==> src/rtl/queen_pkg.sv <==
// Shared types and constants for the 8-queens solution streamer.
package queen_pkg;

  localparam int unsigned N_ROWS = 8;
  localparam int unsigned ROW_W  = 8;

  typedef enum logic [0:0] {
    StIdle,
    StStream
  } state_e;

endpackage

==> src/rtl/onehot_col_enc.sv <==
// Converts one board row byte into a queen column index plus a not-one-hot flag.
module onehot_col_enc
  import queen_pkg::*;
(
  input  logic [ROW_W-1:0] row_i,
  output logic [2:0]       col_o,
  output logic             err_o
);

  // Ascending scan, so the highest set bit wins; bit 7 maps to column 0.
  always_comb begin
    col_o = 3'd0;
    for (int i = 0; i < ROW_W; i++) begin
      if (row_i[i]) col_o = 3'(ROW_W - 1 - i);
    end
  end

  assign err_o = (row_i == '0) | ((row_i & (row_i - 8'd1)) != '0);

endmodule

==> src/rtl/solution_streamer.sv <==
// Snapshots a completed 8-queens board on the solver READY rising edge and
// streams it downstream as eight row/column beats with valid/ready handshake.
module solution_streamer
  import queen_pkg::*;
#(
  parameter int unsigned CNT_W = 8
) (
  input  logic                    clk,
  input  logic                    rst,
  input  logic                    solver_ready,
  input  logic [N_ROWS*ROW_W-1:0] board_in,
  output logic                    m_valid,
  input  logic                    m_ready,
  output logic [2:0]              m_row,
  output logic [2:0]              m_col,
  output logic                    m_err,
  output logic                    m_last,
  output logic                    busy,
  output logic [CNT_W-1:0]        sol_count,
  output logic [CNT_W-1:0]        drop_count
);

  state_e                    state_q, state_d;
  logic                      rdy_q, rdy_d;
  logic [N_ROWS*ROW_W-1:0]   snap_q, snap_d;
  logic [2:0]                row_q, row_d;
  logic [CNT_W-1:0]          sol_q, sol_d;
  logic [CNT_W-1:0]          drop_q, drop_d;

  logic             capture;
  logic             accept;
  logic             last_row;
  logic [ROW_W-1:0] row_byte;
  logic [2:0]       enc_col;
  logic             enc_err;

  assign capture  = solver_ready & ~rdy_q;
  assign m_valid  = (state_q == StStream);
  assign accept   = m_valid & m_ready;
  assign last_row = (row_q == 3'(N_ROWS - 1));
  assign row_byte = snap_q[{row_q, 3'b000} +: ROW_W];

  onehot_col_enc u_enc (
    .row_i (row_byte),
    .col_o (enc_col),
    .err_o (enc_err)
  );

  always_comb begin
    state_d = state_q;
    rdy_d   = solver_ready;
    snap_d  = snap_q;
    row_d   = row_q;
    sol_d   = sol_q;
    drop_d  = drop_q;
    unique case (state_q)
      StIdle: begin
        if (capture) begin
          state_d = StStream;
          snap_d  = board_in;
          row_d   = '0;
        end
      end
      StStream: begin
        if (accept && last_row) begin
          sol_d = sol_q + CNT_W'(1);
          row_d = '0;
          // A fresh board arriving on the final accept is taken, not dropped.
          if (capture) snap_d = board_in;
          else         state_d = StIdle;
        end else begin
          if (accept) row_d = row_q + 3'd1;
          if (capture && (drop_q != '1)) drop_d = drop_q + CNT_W'(1);
        end
      end
      default: state_d = StIdle;
    endcase
  end

  always_ff @(posedge clk or posedge rst) begin
    if (rst) begin
      state_q <= StIdle;
      rdy_q   <= 1'b1;
      snap_q  <= '0;
      row_q   <= '0;
      sol_q   <= '0;
      drop_q  <= '0;
    end else begin
      state_q <= state_d;
      rdy_q   <= rdy_d;
      snap_q  <= snap_d;
      row_q   <= row_d;
      sol_q   <= sol_d;
      drop_q  <= drop_d;
    end
  end

  assign m_row      = row_q;
  assign m_col      = m_valid ? enc_col : 3'd0;
  assign m_err      = m_valid & enc_err;
  assign m_last     = m_valid & last_row;
  assign busy       = m_valid;
  assign sol_count  = sol_q;
  assign drop_count = drop_q;

endmodule

==> config.mk <==
export PLATFORM = ihp-sg13g2
export DESIGN_NAME = solution_streamer
export DESIGN_NICKNAME = d
export VERILOG_FILES = /design/src/rtl/queen_pkg.sv /design/src/rtl/onehot_col_enc.sv /design/src/rtl/solution_streamer.sv
export SDC_FILE = /design/constraint.sdc
export NUM_CORES = 1
export LEC_CHECK = 0
export CAP_MARGIN = 0
export CORE_ASPECT_RATIO = 0.6
export CORE_MARGIN = 22
export CORE_UTILIZATION = 50
export CTS_CLUSTER_DIAMETER = 150
export CTS_CLUSTER_SIZE = 6
export DETAILED_ROUTE_END_ITERATION = 10
export DONT_BUFFER_PORTS = 1
export GPL_ROUTABILITY_DRIVEN = 0
export PLACE_DENSITY_LB_ADDON = 0.25
export RECOVER_POWER = 50
export SLEW_MARGIN = 20
export SYNTH_ARGS = -nofsm -noshare
export SYNTH_HDL_FRONTEND = slang
export SYNTH_SLANG_ARGS = --single-unit
==> constraint.sdc <==
create_clock -name clk -period 2.9 [get_ports clk]
set_input_delay 0.58 -clock clk [delete_from_list [all_inputs] [get_ports clk]]
set_output_delay 0.58 -clock clk [all_outputs]
set_load 0.05 [all_outputs]
==> metrics, run 1 <==
outcome finished, violations left; violated checks fanout limit; clk sinks 85; Syn Nets 366; period utilization 0.917; CTS root buffer buf_8; TritonCTS clock tree done; CTS Buf Count 17; Rel. slew slack 0.785; Hold Vio Cnt, Final 0; Setup CP Type reg2out; PD cells 635 nW/um2; worst min-delay path class reg2reg; via count 2,300; width of the chip 200 um; Placed Area 7300 um2; RSZ-0062 raised after global routing no; worst-case clock buffer depth 2; Unique masters post-synth 33; I/O Pins 94; Post-CTS Hold Fix Bufs 0; top post-synthesis cells by area dfrbpq_1, mux2_1, mux4_1; fin area 8110 um2; Synth area leader dfrbpq_1; commonest non-fill, non-tap cells in the layout dfrbpq_1, mux2_1, buf_1, inv_1, buf_16; remaining global-route overflow 0; post-synth top area share 0.570; Metal3 usage 0.126; Layout area overhead 10.9%; post-route ant nets 0; Buffers on Ports 0; Synth Instances 298; pins over their fanout limit 1; post-layout min period 2.66 ns; pin count of the biggest net entering global routing 17; final wirelength 12,900 um; # diodes 0; GRT Overall Usage 0.0652; PostCTS Resize Cnt 0; busiest grt layer Metal2; VDD IR-drop max 4.86 mV; Syn Std Cell Area 7310 um2; leakage 445 nW; drt wl/cell 37.2 um; DP Worst Slack 0.552 ns; CTS clk-pin slew, worst paths 0.03 ns; post-layout util 0.573; Critical Path RT 2.32 ns; Critical Path Fanout Max 8; clock insertion delay at the later pin of the skew report 0.29 ns; via-per-instance ratio 6.63; HPWL Detailed 10,400 um; Final Setup Violations 0; Die Footprint 27,500 um2; Worst Tran Pin Value 0.538 ns; core area 14,200 um2; DIE HEIGHT 138 um; FF+latch count, synth 85; commonest non-fill, non-tap cell in the layout dfrbpq_1; Syn. warnings 1; fraction of layout cells with a size suffix above 1 0.0749; row cnt 24; final setup margin 0.240 ns; global-route wire length before repair 19,100 um; Setup TNS 0 ns; vias in the first global route 2,549; initial antenna violation count 0; DRC viols 0; CP startpoint kind flip-flop; postcts setup bufs 0; CP endpoint kind output port; Iteration-0 DRC Markers 92; max capacitance violation total 0; Critical Path AT 2.08 ns; clk_skew 0.00309 ns; Metal4 Usage GRT 0; Initial Util 0.516; Detailed Routing Iterations Pass 1 4; Slew Viols, Final 0; sequential share of the synthesized area 0.570; Metal2 GRT Util 0.136; Syn Area/Cell 24.5 um2; Fmax achieved 376 MHz; H-tree depth 4; Nets 406; Overall Power 5.15 mW; TAP cells 0
-- registers in the layout, indices dropped and copies added (netlist names) --
| signal | count |
|---|---|
| m_row | 3 |
| rdy_q | 1 |
| drop_count | 8 |
| busy | 1 |
| sol_count | 8 |
| snap_q | 64 |
-- cells in the mapped netlist (all sizes together) --
master,n
and2,2
xnor2,10
nor4,1
a221oi,4
a21oi,7
nor2b,3
nand4,2
and4,2
or2,3
nand3,6
nand2,11
nor2,9
nor3,3
a22oi,2
inv,6
o21ai,15
dfrbpq,85
buf,16
mux4,8
a21o,1
and3,3
mux2,81
xor2,6
nand2b,12
-- critical path, stage by stage (launching register included) --
cell and delay [ns]:
dfrbpq_1 0.29, buf_2 0.20, buf_2 0.14, buf_1 0.17
nand2b_1 0.09, o21ai_1 0.06, a221oi_1 0.14, or2_1 0.16
or2_1 0.12, nor4_1 0.17, buf_1 0.26
-- metrics by stage --
stage	hold WS (ns)	std cells
floorplan	0.297	298
finish	0.314	347
detailed placement	0.309	319
global placement	0.310	319
CTS	0.317	347
global route	0.313	347
-- per-layer routing --
metal,part of all wire,wire (um),vias to the layer above
Metal1,-,-,1234
Metal2,0.46,5890,1047
Metal3,0.54,6960,19
Metal4,0.0058,75,0
Metal5,0,0,-
-- cell type report --
cell class	count	area, um2
clock inverters	11	59.9
fillers	679	6040
clock buffers	17	749
inverters	6	32.7
repair buffers	37	281
multi-input cells	191	2820
flip-flops and latches	85	4160
-- power breakdown --
| part | internal, mW | switching (mW) | total (mW) |
|---|---|---|---|
| Combinational | 0.707 | 0.610 | 1.32 |
| Clock | 0.836 | 0.372 | 1.21 |
| Sequential | 2.27 | 0.354 | 2.62 |
| Total | 3.81 | 1.34 | 5.15 |
-- path summary, 6_finish.rpt --
path                       slack (ns)  cells after the start          to        from
min in group asynchronous        0.53                      1  snap_q[46]         rst
hold reg to reg                  0.31                      1  snap_q[46]  snap_q[46]
setup / recovery                 0.24                     10    m_col[2]    m_row[2]
max in group asynchronous        1.60                      4  snap_q[26]         rst
hold / removal                   0.31                      1  snap_q[46]  snap_q[46]
setup reg to reg                 0.73                      8   snap_q[3]    m_row[0]
-- kinds of logic after synthesis --
| logic type | after synthesis | synth area share |
|---|---|---|
| and+or+nand+nor | 57 | 0.0717 |
| DFF | 85 | 0.570 |
| muxes | 89 | 0.243 |
| xor gates and xnor gates | 16 | 0.0318 |
| AOI/OAI and AO/OA | 29 | 0.0400 |
| buffers and inverters | 22 | 0.0439 |
Power figures use the tool's default switching activity.
==> run 2: changes to the inputs <==
--- a/config.mk
+++ b/config.mk
@@ -9,5 +9,5 @@
 export CORE_ASPECT_RATIO = 0.6
 export CORE_MARGIN = 22
-export CORE_UTILIZATION = 50
+export CORE_UTILIZATION = 60
 export CTS_CLUSTER_DIAMETER = 150
 export CTS_CLUSTER_SIZE = 6
==> constraint.sdc (replaced) <==
create_clock -name clk -period 2.9 [get_ports clk]
set_input_delay 0.145 -clock clk [delete_from_list [all_inputs] [get_ports clk]]
set_output_delay 0.145 -clock clk [all_outputs]
set_load 0.05 [all_outputs]
==> run 2 against run 1 <==
- the flow still finishes with violations (fanout limit)
- cell count increased by 18%
- worst setup slack improved by 0.19 ns
- largest power group unchanged
- combinational power rose by 4%
- total power is 1.2% higher
- fmax up 7.8%
==> metrics, run 2 (synthesis gave the netlist of run 1 again) <==
Hold Vio Cnt, Final 0 (unchanged); worst min-delay path class in2reg (was reg2reg); Layout area overhead 25.1% (was 10.9%); row cnt 22 (was 24); TAP cells 0 (unchanged); Rel. slew slack 0.784 (was 0.785); PD cells 569 nW/um2 (was 635 nW/um2); Iteration-0 DRC Markers 127 (was 92); leakage 264 nW (was 445 nW); Setup TNS 0 ns (unchanged); H-tree depth 4 (unchanged); global-route wire length before repair 21,800 um (was 19,100 um); PostCTS Resize Cnt 0 (unchanged); CP endpoint kind output port (unchanged); GRT Overall Usage 0.0838 (was 0.0652); VDD IR-drop max 10.4 mV (was 4.86 mV); max capacitance violation total 0 (unchanged); Final Setup Violations 0 (unchanged); clk_skew 0.00902 ns (was 0.00309 ns); Fmax achieved 405 MHz (was 376 MHz); violated checks fanout limit (unchanged); Critical Path AT 2.32 ns (was 2.08 ns); # diodes 0 (unchanged); pin count of the biggest net entering global routing 17 (unchanged); Worst Setup SP m_row[2] (unchanged); I/O Pins 94 (unchanged); Buffers on Ports 0 (unchanged); CP Capture Point m_err (was m_col[2]); reg2reg setup slack 0.64 ns (was 0.73 ns); core area 11,800 um2 (was 14,200 um2); CP delay by family, top compound AO/OA/AOI/OAI gates (was buffers and inverters); Worst Tran Pin Value 0.541 ns (was 0.538 ns); post-layout min period 2.47 ns (was 2.66 ns); CTS root buffer buf_8 (unchanged); initial antenna violation count 0 (unchanged); worst reg2reg startpoint m_row[2] (was m_row[0]); Slew Viols, Final 0 (unchanged); period utilization 0.851 (was 0.917); Critical Path Fanout Max 8 (unchanged); fin area 9140 um2 (was 8110 um2); CP startpoint kind flip-flop (unchanged); Critical Path RT 2.76 ns (was 2.32 ns); CTS clk-pin slew, worst paths 0.03 ns (about the same); DRC viols 0 (unchanged); Buf/Inv on CP 2 (was 4); worst-case clock buffer depth 2 (unchanged); post-route ant nets 0 (unchanged); Crit-path slowest cell dfrbpq_1 (unchanged); Top reg by flops snap_q (unchanged); TritonCTS clock tree done (unchanged); width of the chip 186 um (was 200 um); final setup margin 0.432 ns (was 0.240 ns); RSZ-0062 raised after global routing no (unchanged); crit path cell chain buf_1, buf_1, o21ai_1, a221oi_1, nor2_1, mux2_1, o21ai_1, a21oi_1 (was buf_2, buf_2, buf_1, nand2b_1, o21ai_1, a221oi_1, or2_1, or2_1, nor4_1, buf_1); commonest non-fill, non-tap cells in the layout dfrbpq_1, mux2_1, dlygate4sd3_1, buf_1, inv_1 (was dfrbpq_1, mux2_1, buf_1, inv_1, buf_16); clock insertion delay at the later pin of the skew report 0.29 ns (about the same); commonest non-fill, non-tap cell in the layout dfrbpq_1 (unchanged); DIE HEIGHT 129 um (was 138 um); via-per-instance ratio 6.52 (was 6.63); R2R depth 8 (unchanged); fraction of layout cells with a size suffix above 1 0.0637 (was 0.0749); remaining global-route overflow 0 (unchanged); outcome finished, violations left (unchanged); clk sinks 85 (unchanged); CTS Buf Count 17 (unchanged); Die Footprint 24,100 um2 (was 27,500 um2); drt wl/cell 35.2 um (was 37.2 um); DP Worst Slack 0.686 ns (was 0.552 ns); Initial Util 0.619 (was 0.516); HPWL Detailed 9930 um (was 10,400 um); Detailed Routing Iterations Pass 1 4 (unchanged); Crit path largest cell delay 0.39 ns (was 0.29 ns); Setup CP Type reg2out (unchanged); critical path depth 8 (was 10); via count 2,659 (was 2,300); Nets 467 (was 406); vias in the first global route 2,974 (was 2,549); max reg flops 64 (unchanged); pins over their fanout limit 1 (unchanged); Placed Area 7260 um2 (was 7300 um2); worst r2r dst snap_q[56] (was snap_q[3]); final wirelength 14,400 um (was 12,900 um)
## run 2: cell count changes in the layout (fill, tap and decap cells not counted), sizes merged
cell	previous run	this run
dlygate4sd3	0	66
buf	54	49
## run 2: final cells by class
class                           instances  area [um2]
Multi-Input combinational cell        191        2820
Timing Repair Buffer                   98        1320
Inverter                                6        32.7
Fill cell                             397        2670
Clock inverter                         11        59.9
Clock buffer                           17         749
Sequential cell                        85        4160
## run 2: timing repair
| action | 4_1_cts | 5_1_grt |
|---|---|---|
| hold endpoints to repair | 67 | 0 |
| hold buffers | 66 | 0 |
| setup buffers | 0 | 0 |
## run 2: per-layer routing
layer   wire, um  vias to the layer above  GRT usage
Metal2      7450                     1272      0.205
Metal1         -                     1352          -
Metal5         2                        -          0
Metal4       162                        2          0
Metal3      6740                       33      0.139
## run 2: report_power, final
group	internal (mW)	switching, mW	total (mW)
sequential	2.27	0.356	2.62
clock	0.836	0.377	1.21
combinational	0.740	0.630	1.37
total	3.84	1.36	5.21
## run 2: stage by stage
step                      hold WS [ns]  power, mW  cells   util
after floorplan                  0.196       3.73    298      -
after global placement           0.197       3.90    314  0.614
after detailed placement         0.204       3.93    314  0.614
after CTS                       0.0137       5.21    408  0.774
after global routing            0.0271       5.42    408  0.774
final                           0.0243       5.21    408  0.774
## run 2: worst min path at each step
stage,from,slack (ns),to,depth (start not counted)
after global routing,solver_ready,0.03,busy,2
final,solver_ready,0.02,busy,2
after detailed placement,solver_ready,0.20,rdy_q,1
after CTS,solver_ready,0.01,busy,2
after floorplan,solver_ready,0.20,rdy_q,1
after global placement,solver_ready,0.20,rdy_q,1
